## src/rtl/dmem_access_pkg.sv

```systemverilog
// ----------------------------------------------------------------------------
// dmem_access_pkg
// Shared definitions for the memory-stage controller:
//   - data path width (fixed at 32 for RV32)
//   - RISC-V load/store funct3 encodings
//   - FSM state encoding
//   - helper that flags an access whose address is not naturally aligned
// ----------------------------------------------------------------------------
package dmem_access_pkg;

    localparam int DMEM_DATA_W = 32;

    localparam logic [2:0] FUNCT3_LB  = 3'b000;
    localparam logic [2:0] FUNCT3_LH  = 3'b001;
    localparam logic [2:0] FUNCT3_LW  = 3'b010;
    localparam logic [2:0] FUNCT3_LBU = 3'b100;
    localparam logic [2:0] FUNCT3_LHU = 3'b101;

    typedef enum logic [1:0] {
        ST_IDLE   = 2'b00,
        ST_REQ    = 2'b01,
        ST_WAIT_R = 2'b10
    } dmem_state_e;

    // size is funct3[1:0]: 00 byte, 01 half, anything else a word.
    function automatic logic is_misaligned(input logic [1:0] size, input logic [1:0] addr_lo);
        case (size)
            2'b00:   return 1'b0;
            2'b01:   return addr_lo[0];
            default: return (addr_lo != 2'b00);
        endcase
    endfunction

endpackage

```

## src/rtl/dmem_access_if.sv

```systemverilog
// ----------------------------------------------------------------------------
// dmem_access_if
// Data-memory bus between the memory-stage controller and the memory.
//   master (controller): drives dmem_req, dmem_we, dmem_addr, dmem_be,
//                        dmem_wdata; receives dmem_gnt, dmem_rvalid, dmem_rdata
//   slave  (memory):     the mirror image
// ----------------------------------------------------------------------------
interface dmem_access_if #(
    parameter int DATA_WIDTH = 32,
    parameter int ADDR_WIDTH = 32
);
    logic                  dmem_req;
    logic                  dmem_we;
    logic [ADDR_WIDTH-1:0] dmem_addr;
    logic [3:0]            dmem_be;
    logic [DATA_WIDTH-1:0] dmem_wdata;
    logic                  dmem_gnt;
    logic                  dmem_rvalid;
    logic [DATA_WIDTH-1:0] dmem_rdata;

    modport master (
        output dmem_req, dmem_we, dmem_addr, dmem_be, dmem_wdata,
        input  dmem_gnt, dmem_rvalid, dmem_rdata
    );

    modport slave (
        input  dmem_req, dmem_we, dmem_addr, dmem_be, dmem_wdata,
        output dmem_gnt, dmem_rvalid, dmem_rdata
    );
endinterface

```

## src/rtl/dmem_access_load_align.sv

```systemverilog
// ----------------------------------------------------------------------------
// dmem_access_load_align
// Combinational load alignment: picks the addressed byte/half out of the
// returned word and sign- or zero-extends it according to funct3.
//   rdata   in  32  raw word from the data memory
//   addr_lo in  2   byte offset of the load address
//   funct3  in  3   RISC-V load funct3 (011/110/111 behave as LW)
//   data    out 32  aligned, extended load result
// ----------------------------------------------------------------------------
module dmem_access_load_align
    import dmem_access_pkg::*;
(
    input  logic [DMEM_DATA_W-1:0] rdata,
    input  logic [1:0]             addr_lo,
    input  logic [2:0]             funct3,
    output logic [DMEM_DATA_W-1:0] data
);

    function automatic logic [31:0] ext_byte(input logic [7:0] b, input logic sgn);
        return {{24{sgn & b[7]}}, b};
    endfunction

    function automatic logic [31:0] ext_half(input logic [15:0] h, input logic sgn);
        return {{16{sgn & h[15]}}, h};
    endfunction

    logic [7:0]  byte_sel;
    logic [15:0] half_sel;

    always_comb begin
        byte_sel = rdata[7:0];
        case (addr_lo)
            2'd0:    byte_sel = rdata[7:0];
            2'd1:    byte_sel = rdata[15:8];
            2'd2:    byte_sel = rdata[23:16];
            default: byte_sel = rdata[31:24];
        endcase
        half_sel = addr_lo[1] ? rdata[31:16] : rdata[15:0];
    end

    always_comb begin
        data = rdata;
        case (funct3)
            FUNCT3_LB:  data = ext_byte(byte_sel, 1'b1);
            FUNCT3_LBU: data = ext_byte(byte_sel, 1'b0);
            FUNCT3_LH:  data = ext_half(half_sel, 1'b1);
            FUNCT3_LHU: data = ext_half(half_sel, 1'b0);
            FUNCT3_LW:  data = rdata;
            default:    data = rdata;
        endcase
    end

endmodule

```

## src/rtl/dmem_access.sv

```systemverilog
// ----------------------------------------------------------------------------
// dmem_access
// Memory-stage controller between EX and wb_ctrl. Accepts one instruction per
// mem_valid_ex/mem_ready handshake, runs loads and stores on the data-memory
// bus with byte-lane steering, aligns load data and registers the result into
// the WB-stage register.
//
// Ports
//   cpu_clk, cpu_rst         clock; asynchronous active-high reset
//   mem_valid_ex/mem_ready   EX handshake
//   alu_result_ex, alu_result_valid_ex, load_ex, store_ex, mem_funct3_ex,
//   store_data_ex            EX instruction fields
//   dmem                     data-memory bus (dmem_access_if.master)
//   alu_result_wb, alu_result_valid_wb, load_wb, load_data_wb,
//   load_data_valid_wb       WB-stage register to wb_ctrl
//   wb_ready                 WB consumes the WB register this cycle
//   misalign_exc_wb          misaligned-access flag (DMEM_MISALIGN_TRAP_EN only)
//
// Build option: define DMEM_MISALIGN_TRAP_EN to trap misaligned half/word
// accesses instead of silently ignoring the low address bits.
// ----------------------------------------------------------------------------
module dmem_access
    import dmem_access_pkg::*;
#(
    parameter int DATA_WIDTH = DMEM_DATA_W,
    parameter int ADDR_WIDTH = 32
) (
    input  logic                  cpu_clk,
    input  logic                  cpu_rst,
    input  logic                  mem_valid_ex,
    output logic                  mem_ready,
    input  logic [DATA_WIDTH-1:0] alu_result_ex,
    input  logic                  alu_result_valid_ex,
    input  logic                  load_ex,
    input  logic                  store_ex,
    input  logic [2:0]            mem_funct3_ex,
    input  logic [DATA_WIDTH-1:0] store_data_ex,
    dmem_access_if.master         dmem,
    output logic [DATA_WIDTH-1:0] alu_result_wb,
    output logic                  alu_result_valid_wb,
    output logic                  load_wb,
    output logic [DATA_WIDTH-1:0] load_data_wb,
    output logic                  load_data_valid_wb,
    input  logic                  wb_ready
`ifdef DMEM_MISALIGN_TRAP_EN
    ,
    output logic                  misalign_exc_wb
`endif
);

    function automatic logic [3:0] lane_be(input logic [1:0] size, input logic [1:0] addr_lo);
        case (size)
            2'b00:   return 4'b0001 << addr_lo;
            2'b01:   return addr_lo[1] ? 4'b1100 : 4'b0011;
            default: return 4'b1111;
        endcase
    endfunction

    // Replicate the store operand across all lanes so be alone picks the bytes.
    function automatic logic [DATA_WIDTH-1:0] lane_wdata(input logic [1:0] size,
                                                        input logic [DATA_WIDTH-1:0] d);
        case (size)
            2'b00:   return {4{d[7:0]}};
            2'b01:   return {2{d[15:0]}};
            default: return d;
        endcase
    endfunction

    dmem_state_e           state_q, state_d;
    logic                  req_q, req_d;
    logic                  we_q, we_d;
    logic [ADDR_WIDTH-1:0] addr_q, addr_d;
    logic [3:0]            be_q, be_d;
    logic [DATA_WIDTH-1:0] wdata_q, wdata_d;
    logic [DATA_WIDTH-1:0] ld_addr_q, ld_addr_d;
    logic [2:0]            funct3_q, funct3_d;
    logic                  is_load_q, is_load_d;

    logic [DATA_WIDTH-1:0] wb_alu_q, wb_alu_d;
    logic                  wb_alu_vld_q, wb_alu_vld_d;
    logic                  wb_load_q, wb_load_d;
    logic [DATA_WIDTH-1:0] wb_ldata_q, wb_ldata_d;
    logic                  wb_ldata_vld_q, wb_ldata_vld_d;
    logic                  wb_mis_q, wb_mis_d;

    logic                  wb_full;
    logic                  accept;
    logic                  ex_misaligned;
    logic [DATA_WIDTH-1:0] aligned_data;

`ifdef DMEM_MISALIGN_TRAP_EN
    assign ex_misaligned = is_misaligned(mem_funct3_ex[1:0], alu_result_ex[1:0]);
`else
    assign ex_misaligned = 1'b0;
`endif

    // A held WB entry blocks new work only when WB is not draining it now.
    assign wb_full   = wb_alu_vld_q | wb_ldata_vld_q | wb_mis_q;
    assign mem_ready = !cpu_rst && (state_q == ST_IDLE) && !(wb_full && !wb_ready);
    assign accept    = mem_valid_ex && mem_ready;

    dmem_access_load_align u_load_align (
        .rdata   (dmem.dmem_rdata),
        .addr_lo (ld_addr_q[1:0]),
        .funct3  (funct3_q),
        .data    (aligned_data)
    );

    always_comb begin
        state_d        = state_q;
        req_d          = req_q;
        we_d           = we_q;
        addr_d         = addr_q;
        be_d           = be_q;
        wdata_d        = wdata_q;
        ld_addr_d      = ld_addr_q;
        funct3_d       = funct3_q;
        is_load_d      = is_load_q;
        wb_alu_d       = wb_alu_q;
        wb_alu_vld_d   = wb_alu_vld_q;
        wb_load_d      = wb_load_q;
        wb_ldata_d     = wb_ldata_q;
        wb_ldata_vld_d = wb_ldata_vld_q;
        wb_mis_d       = wb_mis_q;

        // WB consumed this cycle: drop the flags, keep the data. Any entry
        // loaded below in the same cycle overrides this.
        if (wb_ready) begin
            wb_alu_vld_d   = 1'b0;
            wb_load_d      = 1'b0;
            wb_ldata_vld_d = 1'b0;
            wb_mis_d       = 1'b0;
        end

        case (state_q)
            ST_IDLE: begin
                if (accept) begin
                    if (load_ex || store_ex) begin
                        if (ex_misaligned) begin
                            wb_alu_d       = alu_result_ex;
                            wb_alu_vld_d   = 1'b0;
                            wb_load_d      = 1'b0;
                            wb_ldata_vld_d = 1'b0;
                            wb_mis_d       = 1'b1;
                        end else begin
                            state_d   = ST_REQ;
                            req_d     = 1'b1;
                            we_d      = !load_ex;
                            addr_d    = {alu_result_ex[ADDR_WIDTH-1:2], 2'b00};
                            be_d      = lane_be(mem_funct3_ex[1:0], alu_result_ex[1:0]);
                            wdata_d   = load_ex ? '0 : lane_wdata(mem_funct3_ex[1:0], store_data_ex);
                            ld_addr_d = alu_result_ex;
                            funct3_d  = mem_funct3_ex;
                            is_load_d = load_ex;
                        end
                    end else begin
                        wb_alu_d       = alu_result_ex;
                        wb_alu_vld_d   = alu_result_valid_ex;
                        wb_load_d      = 1'b0;
                        wb_ldata_vld_d = 1'b0;
                        wb_mis_d       = 1'b0;
                    end
                end
            end
            ST_REQ: begin
                // Bus fields hold until the grant; rvalid is not looked at here.
                if (dmem.dmem_gnt) begin
                    req_d   = 1'b0;
                    we_d    = 1'b0;
                    state_d = is_load_q ? ST_WAIT_R : ST_IDLE;
                end
            end
            ST_WAIT_R: begin
                if (dmem.dmem_rvalid) begin
                    wb_alu_d       = ld_addr_q;
                    wb_alu_vld_d   = 1'b0;
                    wb_load_d      = 1'b1;
                    wb_ldata_d     = aligned_data;
                    wb_ldata_vld_d = 1'b1;
                    wb_mis_d       = 1'b0;
                    state_d        = ST_IDLE;
                end
            end
            default: begin
                state_d = ST_IDLE;
                req_d   = 1'b0;
                we_d    = 1'b0;
            end
        endcase
    end

    always_ff @(posedge cpu_clk or posedge cpu_rst) begin
        if (cpu_rst) begin
            state_q        <= ST_IDLE;
            req_q          <= 1'b0;
            we_q           <= 1'b0;
            addr_q         <= '0;
            be_q           <= '0;
            wdata_q        <= '0;
            ld_addr_q      <= '0;
            funct3_q       <= '0;
            is_load_q      <= 1'b0;
            wb_alu_q       <= '0;
            wb_alu_vld_q   <= 1'b0;
            wb_load_q      <= 1'b0;
            wb_ldata_q     <= '0;
            wb_ldata_vld_q <= 1'b0;
            wb_mis_q       <= 1'b0;
        end else begin
            state_q        <= state_d;
            req_q          <= req_d;
            we_q           <= we_d;
            addr_q         <= addr_d;
            be_q           <= be_d;
            wdata_q        <= wdata_d;
            ld_addr_q      <= ld_addr_d;
            funct3_q       <= funct3_d;
            is_load_q      <= is_load_d;
            wb_alu_q       <= wb_alu_d;
            wb_alu_vld_q   <= wb_alu_vld_d;
            wb_load_q      <= wb_load_d;
            wb_ldata_q     <= wb_ldata_d;
            wb_ldata_vld_q <= wb_ldata_vld_d;
            wb_mis_q       <= wb_mis_d;
        end
    end

    assign dmem.dmem_req   = req_q;
    assign dmem.dmem_we    = we_q;
    assign dmem.dmem_addr  = addr_q;
    assign dmem.dmem_be    = be_q;
    assign dmem.dmem_wdata = wdata_q;

    assign alu_result_wb       = wb_alu_q;
    assign alu_result_valid_wb = wb_alu_vld_q;
    assign load_wb             = wb_load_q;
    assign load_data_wb        = wb_ldata_q;
    assign load_data_valid_wb  = wb_ldata_vld_q;

`ifdef DMEM_MISALIGN_TRAP_EN
    assign misalign_exc_wb = wb_mis_q;
`endif

endmodule

```

## src/flat_wrapper.sv

```systemverilog
// flat-port wrapper written by rule: the top's interface ports become plain ports
module dmem_access_flat import dmem_access_pkg::*;
#(
    parameter int DATA_WIDTH = DMEM_DATA_W,
    parameter int ADDR_WIDTH = 32
)
  (cpu_clk, cpu_rst, mem_valid_ex, mem_ready, alu_result_ex, alu_result_valid_ex, load_ex, store_ex, mem_funct3_ex, store_data_ex, alu_result_wb, alu_result_valid_wb, load_wb, load_data_wb, load_data_valid_wb, wb_ready, dmem_dmem_req, dmem_dmem_we, dmem_dmem_addr, dmem_dmem_be, dmem_dmem_wdata, dmem_dmem_gnt, dmem_dmem_rvalid, dmem_dmem_rdata);
  dmem_access_if #(.DATA_WIDTH(DATA_WIDTH), .ADDR_WIDTH(ADDR_WIDTH)) dmem_i ();
  input  logic cpu_clk;
  input  logic cpu_rst;
  input  logic mem_valid_ex;
  output logic mem_ready;
  input  logic [DATA_WIDTH-1:0] alu_result_ex;
  input  logic alu_result_valid_ex;
  input  logic load_ex;
  input  logic store_ex;
  input  logic [2:0] mem_funct3_ex;
  input  logic [DATA_WIDTH-1:0] store_data_ex;
  output logic [DATA_WIDTH-1:0] alu_result_wb;
  output logic alu_result_valid_wb;
  output logic load_wb;
  output logic [DATA_WIDTH-1:0] load_data_wb;
  output logic load_data_valid_wb;
  input  logic wb_ready;
  output wire logic [$bits(dmem_i.dmem_req)-1:0] dmem_dmem_req;
  output wire logic [$bits(dmem_i.dmem_we)-1:0] dmem_dmem_we;
  output wire logic [$bits(dmem_i.dmem_addr)-1:0] dmem_dmem_addr;
  output wire logic [$bits(dmem_i.dmem_be)-1:0] dmem_dmem_be;
  output wire logic [$bits(dmem_i.dmem_wdata)-1:0] dmem_dmem_wdata;
  input wire logic [$bits(dmem_i.dmem_gnt)-1:0] dmem_dmem_gnt;
  input wire logic [$bits(dmem_i.dmem_rvalid)-1:0] dmem_dmem_rvalid;
  input wire logic [$bits(dmem_i.dmem_rdata)-1:0] dmem_dmem_rdata;
  assign dmem_dmem_req = dmem_i.dmem_req;
  assign dmem_dmem_we = dmem_i.dmem_we;
  assign dmem_dmem_addr = dmem_i.dmem_addr;
  assign dmem_dmem_be = dmem_i.dmem_be;
  assign dmem_dmem_wdata = dmem_i.dmem_wdata;
  assign dmem_i.dmem_gnt = dmem_dmem_gnt;
  assign dmem_i.dmem_rvalid = dmem_dmem_rvalid;
  assign dmem_i.dmem_rdata = dmem_dmem_rdata;
  dmem_access #(.DATA_WIDTH(DATA_WIDTH), .ADDR_WIDTH(ADDR_WIDTH)) u_core (.cpu_clk(cpu_clk), .cpu_rst(cpu_rst), .mem_valid_ex(mem_valid_ex), .mem_ready(mem_ready), .alu_result_ex(alu_result_ex), .alu_result_valid_ex(alu_result_valid_ex), .load_ex(load_ex), .store_ex(store_ex), .mem_funct3_ex(mem_funct3_ex), .store_data_ex(store_data_ex), .dmem(dmem_i), .alu_result_wb(alu_result_wb), .alu_result_valid_wb(alu_result_valid_wb), .load_wb(load_wb), .load_data_wb(load_data_wb), .load_data_valid_wb(load_data_valid_wb), .wb_ready(wb_ready));
endmodule
```

## config.mk

```make
export PLATFORM = ihp-sg13g2
export DESIGN_NAME = dmem_access_flat
export DESIGN_NICKNAME = d
export VERILOG_FILES = /design/src/rtl/dmem_access_pkg.sv /design/src/rtl/dmem_access_if.sv /design/src/rtl/dmem_access_load_align.sv /design/src/rtl/dmem_access.sv /design/src/flat_wrapper.sv
export SDC_FILE = /design/constraint.sdc
export NUM_CORES = 1
export LEC_CHECK = 0
export ABC_AREA = 0
export BUFFER_PORTS_ARGS = -buffer_cell sg13g2_buf_1
export CORE_MARGIN = 35
export CORE_UTILIZATION = 48
export CTS_BUF_LIST = sg13g2_buf_8
export DETAILED_ROUTE_END_ITERATION = 10
export PLACE_DENSITY = 0.83
export SETUP_SLACK_MARGIN = 0.4
export SYNTH_ARGS = -nofsm -noshare
export SYNTH_HDL_FRONTEND = slang
export SYNTH_SLANG_ARGS = --single-unit
```

## constraint.sdc

```tcl
create_clock -name cpu_clk -period 3.6 [get_ports cpu_clk]
set_clock_uncertainty 0.1 [all_clocks]
set_input_delay 1.08 -clock cpu_clk [delete_from_list [all_inputs] [get_ports cpu_clk]]
set_output_delay 1.08 -clock cpu_clk [all_outputs]
set_load 0.01 [all_outputs]
```

==> impl_metrics.toml, run 1 <==
[synth]
synth.most_common_cell = "mux2_1"
yosys.area_share.simple_pct = 8.080
ys_warn_count = 1
synth_comb_area_leader = "multiplexers"
synthTopCellsByCount = "mux2_1, dfrbpq_1, nand2_1"
synth_xor_xnor_area_share_pct = 0
synth_area_sq_mm = 0.01323
synth_top_area_cell = "dfrbpq_1"
synth-compound-area-share_pct = 8.483
synth_ff_type = "dfrbpq_1"
synth-seq-cells = 144
ys_seq_area_share_pct = 53.34
synth_cells = 645
synth.area.mux_share_pct = 21.29
avgSynthCellArea_sq_um = 20.51
ys_types = 28
synthTopCellsByArea = "dfrbpq_1, mux2_1, nand2_1"
synth_top_area_share_pct = 53.34

[worst_setup_path]
reg2reg_slack_ns = 1.87
reg2reg_depth = 6
crit_chain = "buf_1 > or3_1 > a21oi_2 > buf_1"
cp.required_ns = 2.42
endpoint_kind = "output pin"
worstPathMaxFanout = 6
critPathKind = "in2out"
critical_path.reg2reg.endpoint = "u_core.load_data_wb[26]"
worst_setup_path_start_kind = "input pin"
crit_top_cell = "buf_1"
critPathSlowestCell = "buf_1"
r2r-start = "u_core.state_q[1]"
cp-startpoint = "cpu_rst"
arrival_ns = 1.56
critPathMaxStageDelay_ns = 0.15

[clocking]
root_buffer = "buf_8"
clock-sinks = 144
cts_tree = "built"
clockBufferDepth = 3
cts_setup_buffers = 0
numCtsBuffers = 49
cts_max_level = 5
cts_resized = 0
clk_transition_reported_paths_ns = 0.02
clk_latency_ns = 0.30
cts_hold_buf = 0

[finish]
fin_util_pct = 58.68
drive_above_1_share_pct = 5.391
fillers = 1376
syn_to_final_growth_pct = 19.41
fin_area_sq_mm = 0.01579
multi_input_area_sq_mm = 0.005008
n_antenna_cell = 0
regArea_sq_mm = 0.007054
nets = 1040

[die]
dieHeight_microns = 236
nWellTaps = 0
die-area_sq_mm = 0.05570
ios = 246
core_sq_mm = 0.02692
initial_core_util_pct = 49.14
rows = 43
die_w_microns = 236

[drt]
vias = 5715
antenna_left = 0
drc_errors = 0
drt_iter0_drc = 257
dr.max_layer_used = "Metal4"
first_pass_iters = 4
route.detailed.wl_per_inst_microns = 35.61
route.metal3.wl_mm = 15.26
wirelength_mm = 33.69
wl_metal2_mm = 17.66
vias_per_cell = 6.041
dr_wl_metal4_microns = 772

[grt]
grt_pass1_wl_mm = 48.05
gr-total-overflow = 0
antenna_found_initial = 0
track_usage_pct = 7.854
grt_start_max_net_pins = 17
grt_pass1_vias = 6128

[sta]
fmax_ghz = 0.3649
post-route-min-period_ns = 2.740
whs_ns = 0.1915
rsz0062_at_grt = "false"
slew_headroom_pct = 83.83
period_share_pct = 76.12
worst_pin_slew_ns = 0.4055
fin_ws_ns = 0.8598
drv_fanout = 1
setup_viol = 0
report.final.slew_viol_count = 0
hold_viol = 0
fin_tns_setup_ns = 0

[worst_hold_path]
hold_class = "reg2reg"
whs_path_depth = 2
min_from = "u_core.load_data_wb[7]"
hold-path-endpoint = "u_core.load_data_wb[7]"

[placement]
dp_hpwl_mm = 27.80
routabilityCongestion = 0.5869
place_ws_ns = 0.8646
io_buffers = 243
placed_cell_area_sq_mm = 0.01455

[power]
ir_drop_uv = 4436
p_leak_nw = 802.1
internal_power_mw = 4.734
p_sw_share_pct = 24.38
seqPwrFrac_pct = 52.5
switching_power_mw = 1.527
power_density_mw_per_mm2 = 396.4
comb_power_share_pct = 23.2
clock_power_share_pct = 24.4

[run_status]
status = "finished, violations left"
violations = "max-fanout violations"

[run]
cap_violations = 0
==> cells in the final DEF, fill, tap and decap left out, types with 4 or more instances in the layout <==
cell type	count
a21o_1	12
a21oi_1	33
a221oi_1	17
a22oi_1	31
and2_1	4
buf_1	316
buf_8	49
dfrbpq_1	144
inv_1	48
mux2_1	151
nand2_1	71
nand2b_1	7
nor2_1	13
nor2b_1	22
o21ai_1	8
==> area by class of cell <==
| type | instances | share of cell area, % |
|---|---|---|
| clock buffers | 49 | 7.318 |
| flip-flops and latches | 144 | 44.66 |
| clock inverters | 16 | 0.5514 |
| tie cells | 2 | 0.09190 |
| inverters | 33 | 1.149 |
| multi-input cells | 386 | 31.71 |
| repair buffers | 316 | 14.52 |
==> worst max-delay path, delay by kind of cell <==
| family | cells | cell delay, ns |
|---|---|---|
| buffers and inverters | 2 | 0.22 |
| AOI/OAI and AO/OA | 1 | 0.12 |
| and+or+nand+nor | 1 | 0.14 |
==> sequential cells by signal, indices dropped and copies added (netlist names) <==
name and cells:
u_core.alu_result_valid_wb 1, u_core.alu_result_wb 32, u_core.dmem.dmem_be 4, u_core.dmem.dmem_req 1
u_core.dmem.dmem_wdata 32, u_core.dmem.dmem_we 1, u_core.funct3_q 3, u_core.is_load_q 1
u_core.ld_addr_q 32, u_core.load_data_valid_wb 1, u_core.load_data_wb 32, u_core.load_wb 1
u_core.state_q 2, u_core.wb_mis_q 1
==> power by group through the flow <==
stage | combinational [mW] | sequential [mW] | clock, mW
2_1_floorplan | 0.847 | 3.34 | 0
3_3_place_gp | 1.45 | 3.29 | 0
3_5_place_dp | 1.48 | 3.30 | 0
4_1_cts | 1.48 | 3.29 | 1.54
5_1_grt | 1.60 | 3.35 | 1.61
6_report | 1.45 | 3.29 | 1.53
==> how the worst max path moves through the flow <==
stage / endpoint / cells past startpoint
final: mem_ready / 4
after global routing: mem_ready / 4
after CTS: mem_ready / 4
after detailed placement: mem_ready / 4
after global placement: mem_ready / 4
after floorplan: u_core.alu_result_valid_wb / 1
==> through the flow <==
step	std cells	power, mW
after floorplan	646	4.187
after global placement	881	4.731
after detailed placement	881	4.779
after CTS	946	6.314
after global routing	946	6.555
final	946	6.261
==> logic make-up after synthesis <==
kind of cell           Yosys count
DFF                            144
and+or+nand+nor                131
buffers and inverters          114
muxes                          153
other                            1
AOI/OAI and AO/OA              102
==> layer usage <==
layer   vias up  global-route usage, %
Metal4        0                      0
Metal3      128                  12.84
Metal5        -                      0
Metal2     2661                  19.21
Metal1     2926                      -
Power figures use the tool's default switching activity.
==> run 2, diff against run 1 <==
--- a/config.mk
+++ b/config.mk
@@ -5,7 +5,7 @@
 export SDC_FILE = /design/constraint.sdc
 export NUM_CORES = 1
 export LEC_CHECK = 0
-export ABC_AREA = 0
+export ABC_AREA = 1
 export BUFFER_PORTS_ARGS = -buffer_cell sg13g2_buf_1
 export CORE_MARGIN = 35
 export CORE_UTILIZATION = 48
==> constraint.sdc (replaced) <==
create_clock -name cpu_clk -period 2.4 [get_ports cpu_clk]
set_clock_uncertainty 0.1 [all_clocks]
set_input_delay 0.72 -clock cpu_clk [delete_from_list [all_inputs] [get_ports cpu_clk]]
set_output_delay 0.72 -clock cpu_clk [all_outputs]
set_load 0.01 [all_outputs]
==> impl_metrics.toml, run 2 <==
[sta]
fin_tns_setup_ns = 0
report.final.slew_viol_count = 0
fmax_ghz = 0.4731
setup_viol = 0
slew_headroom_pct = 87.74
drv_fanout = 1
rsz0062_at_grt = "true"
period_share_pct = 88.07
worst_pin_slew_ns = 0.3074
hold_viol = 0
post-route-min-period_ns = 2.114

[synth]
synth_ff_type = "dfrbpq_1"
synth-seq-cells = 144
synthTopCellsByArea = "dfrbpq_1, nand2_1, a21oi_1"
synth.most_common_cell = "nand2_1"
synth_area_sq_mm = 0.01336
ys_warn_count = 1
avgSynthCellArea_sq_um = 15.20
ys_types = 26
ys_seq_area_share_pct = 52.81
synth_cells = 879
synth_top_area_cell = "dfrbpq_1"
synthTopCellsByCount = "nand2_1, dfrbpq_1, nor2_1"
synth_top_area_share_pct = 52.81

[grt]
grt_start_max_net_pins = 17
gr-total-overflow = 0
grt_pass1_vias = 7104
grt_pass1_wl_mm = 53.01
track_usage_pct = 8.540
antenna_found_initial = 0

[drt]
drt_iter0_drc = 567
first_pass_iters = 5
route.detailed.wl_per_inst_microns = 29.93
antenna_left = 0
vias = 7172
wirelength_mm = 36.87
vias_per_cell = 5.821
drc_errors = 0

[clocking]
cts_tree = "built"
numCtsBuffers = 49
clk_latency_ns = 0.31
root_buffer = "buf_8"
cts_max_level = 5
clk_transition_reported_paths_ns = 0.02
clock-sinks = 144
clockBufferDepth = 3

[finish]
layout_commonest_cell = "buf_1"
syn_to_final_growth_pct = 24.19
nets = 1326
layout_common_cells = "buf_1, nand2_1, dfrbpq_1"
regArea_sq_mm = 0.007054
fin_area_sq_mm = 0.01659
fillers = 1427
drive_above_1_share_pct = 8.442
multi_input_area_sq_mm = 0.004982
n_antenna_cell = 0

[placement]
routabilityCongestion = 0.5981
dp_hpwl_mm = 29.89
io_buffers = 243
placed_cell_area_sq_mm = 0.01505

[worst_setup_path]
worstPathMaxFanout = 4
crit_top_cell = "buf_1"
crit_buf_inv = 20
critPathSlowestCell = "buf_1"
arrival_ns = 2.19
critPathMaxStageDelay_ns = 0.08
crit_chain = "buf_16 > inv_8 > nand2_2 > buf_1 > buf_1 > buf_1 > buf_1 > buf_1 > buf_1 > buf_1 > buf_1 > buf_1 > buf_1 > buf_1 > buf_1 > buf_1 > buf_1 > buf_1 > buf_1 > buf_1 > buf_1 > nor2_1"
worst_setup_path_start_kind = "input pin"
critPathKind = "in2reg"
cp_top_family = "buffers and inverters"
cp.required_ns = 2.47
endpoint_kind = "flip-flop"

[power]
internal_power_mw = 6.419
switching_power_mw = 2.162
power_density_mw_per_mm2 = 517.3
p_sw_share_pct = 25.19
ir_drop_uv = 10590
comb_power_share_pct = 19.9
seqPwrFrac_pct = 53.3
p_leak_nw = 758.4
clock_power_share_pct = 26.8

[worst_hold_path]
hold_class = "reg2reg"

[run_status]
violations = "max-fanout violations"
status = "finished, violations left"

[die]
rows = 43
die_w_microns = 236.8
ios = 246
core_sq_mm = 0.02707
initial_core_util_pct = 49.34
die-area_sq_mm = 0.05608
nWellTaps = 0
dieHeight_microns = 236.8

[run]
cap_violations = 0
## run 2: cell count changes after synthesis, sizes merged, moves of 5 or more
cell	change
a22oi	-21
inv	+39
o21ai	+82
nor3	+7
nor2	+101
a21oi	+67
nand3b	+5
mux2	-151
nand2	+107
## run 2: cells by family after synthesis
kind of cell | after synthesis | synth area share (%)
compound gates | 224 | 16.16
flops | 144 | 52.81
buf+inv | 157 | 9.998
simple gates | 352 | 20.86
xor+xnor | 1 | 0.1087
other cells | 1 | 0.05433
## run 2: worst min-delay path: cells and delay by family (launching register included)
kind             cells  cell delay, ns
AND/OR/NAND/NOR      1            0.04
flip-flops           1            0.17
AO/OA/AOI/OAI        1            0.04
## run 2: worst paths after layout
check / start / to / slack, ns / cells after the start
worst min register to register: u_core.alu_result_wb[26] / u_core.alu_result_wb[26] / 0.18 / 2
worst min-delay path: u_core.alu_result_wb[26] / u_core.alu_result_wb[26] / 0.18 / 2
worst max register to register: u_core.wb_mis_q / u_core.wb_mis_q / 0.60 / 20
worst max-delay path: wb_ready / u_core.wb_mis_q / 0.29 / 22
max in group asynchronous: cpu_rst / u_core.load_data_wb[31] / 0.62 / 7
min in group asynchronous: cpu_rst / u_core.ld_addr_q[14] / 0.52 / 2
## run 2: stage by stage
stage                     worst slack, ns  hold slack (ns)  util [%]  cells  total power, mW
after floorplan                    0.4579           0.1600         -    880            5.519
after CTS                          0.4017           0.1844     60.38   1211            8.625
after global placement             0.2366           0.1760     55.58   1141            6.248
after detailed placement           0.2138           0.1813     55.58   1141            6.310
final                              0.2864           0.1848     61.28   1232            8.581
after global routing               0.2140           0.2019     61.28   1232            8.995
## run 2: cell type report
type / count / area share [%]
Clock buffer: 49 / 6.967
Timing Repair Buffer: 372 / 17.08
Multi-Input combinational cell: 577 / 30.03
Clock inverter: 16 / 0.5250
Tie cell: 2 / 0.08750
Inverter: 72 / 2.778
Sequential cell: 144 / 42.52
## run 2: routing by layer
metal | part of all wire (%) | up-vias | routed length [microns] | GRT usage (%)
Metal1 | - | 3633 | - | -
Metal2 | 51 | 3304 | 18910 | 21.05
Metal3 | 46 | 233 | 16780 | 13.83
Metal4 | 3.1 | 2 | 1129 | 0
Metal5 | 0.13 | - | 49 | 0
## run 2: what timing repair did
item | 4_1_cts | 5_1_grt
resized for setup | 6 | 14
pin swaps | 0 | 0
setup buffers | 5 | 21
gates cloned | 0 | 0
hold buffers | 0 | 0
setup endpoints to repair | 1 | 79
## run 2: power groups by stage
stage          Sequential, mW  Combinational, mW  Clock (mW)
6_report                 4.57               1.71        2.30
5_1_grt                  4.64               1.93        2.43
4_1_cts                  4.58               1.73        2.31
3_5_place_dp             4.59               1.72           0
3_3_place_gp             4.58               1.67           0
2_1_floorplan            4.65              0.873           0
==> run 3, diff against run 2 <==
--- a/config.mk
+++ b/config.mk
@@ -8,11 +8,13 @@
 export ABC_AREA = 1
 export BUFFER_PORTS_ARGS = -buffer_cell sg13g2_buf_1
 export CORE_MARGIN = 35
-export CORE_UTILIZATION = 48
+export CORE_UTILIZATION = 49
 export CTS_BUF_LIST = sg13g2_buf_8
 export DETAILED_ROUTE_END_ITERATION = 10
-export PLACE_DENSITY = 0.83
+export PLACE_DENSITY = 0.84
 export SETUP_SLACK_MARGIN = 0.4
+export SLEW_MARGIN = 5
 export SYNTH_ARGS = -nofsm -noshare
 export SYNTH_HDL_FRONTEND = slang
+export SYNTH_HIERARCHICAL = 1
 export SYNTH_SLANG_ARGS = --single-unit
==> impl_metrics.toml, run 3 <==
[finish]
layout_common_cells = "buf_1, nand2_1, dfrbpq_1"
layout_commonest_cell = "buf_1"
regArea_sq_mm = 0.007054
fin_area_sq_mm = 0.01674
fillers = 1444
multi_input_area_sq_mm = 0.005380
drive_above_1_share_pct = 9.539
fin_util_pct = 61.49
n_antenna_cell = 0
syn_to_final_growth_pct = 21.66
nets = 1310

[sta]
report.final.slew_viol_count = 0
worst_pin_slew_ns = 0.3415
fin_tns_setup_ns = 0
fmax_ghz = 0.5060
period_share_pct = 82.35
hold_viol = 0
setup_viol = 0
drv_fanout = 1
rsz0062_at_grt = "false"
slew_headroom_pct = 86.38
post-route-min-period_ns = 1.976
whs_ns = 0.1835
fin_ws_ns = 0.4235

[die]
die_w_microns = 237.6
ios = 246
initial_core_util_pct = 50.54
core_sq_mm = 0.02723
dieHeight_microns = 237.6
rows = 43
die-area_sq_mm = 0.05645
nWellTaps = 0

[worst_setup_path]
worstPathMaxFanout = 5
endpoint_kind = "output pin"
crit_chain = "buf_1 > inv_2 > nand2_2 > nor2b_2 > nand2_2 > inv_2 > buf_8"
cp_top_family = "buffers and inverters"
reg2reg_depth = 11
critPathSlowestCell = "nor2b_2"
r2r-start = "u_core/state_q[1]"
critPathMaxStageDelay_ns = 0.12
critPathKind = "in2out"
cp.required_ns = 1.58
crit_buf_inv = 4
critical_path.reg2reg.endpoint = "u_core/dmem.dmem_wdata[16]"
arrival_ns = 1.16
worst_setup_path_start_kind = "input pin"
reg2reg_slack_ns = 0.66

[synth]
ys_warn_count = 5
synth_area_sq_mm = 0.01376
yosys.area_share.simple_pct = 23.99
ys_types = 31
avgSynthCellArea_sq_um = 15.59
synth-compound-area-share_pct = 10.69
synthTopCellsByArea = "dfrbpq_1, nand2_1, a21oi_1"
synth_xor_xnor_area_share_pct = 0.1055
ys_seq_area_share_pct = 51.26
synth.area.mux_share_pct = 4.219
synthTopCellsByCount = "nand2_1, dfrbpq_1, nor2_1"
synth_top_area_share_pct = 51.26
synth_cells = 883
synth.most_common_cell = "nand2_1"
synth_ff_type = "dfrbpq_1"
synth_comb_area_leader = "simple AND/OR/NAND/NOR gates"
synth-seq-cells = 144
synth_top_area_cell = "dfrbpq_1"

[grt]
track_usage_pct = 8.540
grt_start_max_net_pins = 17
gr-total-overflow = 0
antenna_found_initial = 0
grt_pass1_wl_mm = 53.23
grt_pass1_vias = 7195

[worst_hold_path]
hold_class = "reg2reg"
whs_path_depth = 2
min_from = "u_core/dmem.dmem_wdata[0]"
hold-path-endpoint = "u_core/dmem.dmem_wdata[0]"

[clocking]
numCtsBuffers = 49
cts_hold_buf = 0
cts_tree = "built"
cts_max_level = 5
clock-sinks = 144
root_buffer = "buf_8"
clockBufferDepth = 3
clk_latency_ns = 0.30
clk_transition_reported_paths_ns = 0.02

[power]
ir_drop_uv = 9872
p_leak_nw = 752.3
power_density_mw_per_mm2 = 555.7

[placement]
dp_hpwl_mm = 30.92
placed_cell_area_sq_mm = 0.01543
routabilityCongestion = 0.5954
place_ws_ns = 0.1626
io_buffers = 243

[run_status]
status = "finished, violations left"
violations = "max-fanout violations"

[run]
cap_violations = 0

[drt]
wirelength_mm = 37.10
route.detailed.wl_per_inst_microns = 30.51
dr.max_layer_used = "Metal4"
vias = 7085
wl_metal2_mm = 19.34
vias_per_cell = 5.826
first_pass_iters = 4
drc_errors = 0
drt_iter0_drc = 404
antenna_left = 0
route.metal3.wl_mm = 16.67
dr_wl_metal4_mm = 1.084
-- run 3: final cells by class --
class / instances / share of cell area, %
clock buffers: 49 / 6.903
repair buffers: 358 / 15.83
tie cells: 2 / 0.08669
inverters: 64 / 2.395
multi-input cells: 583 / 32.13
flip-flops and latches: 144 / 42.13
clock inverters: 16 / 0.5202
-- run 3: report_power, final --
part | internal, mW | switching [mW]
logic | 0.848 | 1.34
clock network | 1.51 | 0.784
registers | 4.46 | 0.361
total | 6.82 | 2.48
-- run 3: through the flow --
stage	instances	total power [mW]
5_1_grt	1216	9.769
2_1_floorplan	884	6.123
3_5_place_dp	1147	7.049
3_3_place_gp	1146	6.970
4_1_cts	1213	9.366
6_report	1216	9.305
-- run 3: per-layer routing --
metal / up-vias / global-route usage (%)
Metal2: 3244 / 21.11
Metal4: 0 / 0.1242
Metal1: 3636 / -
Metal5: - / 0
Metal3: 205 / 13.69
-- run 3: what timing repair did --
item                                    4_1_cts  5_1_grt
setup buffers                                 1        3
endpoints found under the setup margin        1        1
resized for setup                             8        1
-- run 3: worst max-delay path by stage --
stage / from / to / slack [ns] / cells after the start
final: wb_ready / mem_ready / 0.42 / 7
after global routing: wb_ready / mem_ready / 0.40 / 7
after CTS: cpu_rst / mem_ready / 0.42 / 7
after detailed placement: cpu_rst / u_core/dmem.dmem_wdata[16] / 0.16 / 11
after global placement: load_ex / u_core/alu_result_wb[27] / 0.29 / 8
after floorplan: cpu_rst / mem_ready / 0.46 / 5
-- run 3: cell families after synthesis --
kind of cell / count (synthesis)
and+or+nand+nor: 398
other: 1
DFF: 144
muxes: 32
buffers and inverters: 155
xor gates and xnor gates: 1
AOI/OAI and AO/OA: 152
-- run 3: worst register-to-register path: stages (launching register included) --
cell      delay (ns)
dfrbpq_1        0.22
nor2_2          0.12
nand2_2         0.07
nor2b_2         0.08
buf_1           0.08
nand3_1         0.14
nor2_2          0.23
inv_4           0.09
buf_2           0.13
buf_1           0.09
buf_1           0.14
o21ai_1         0.11
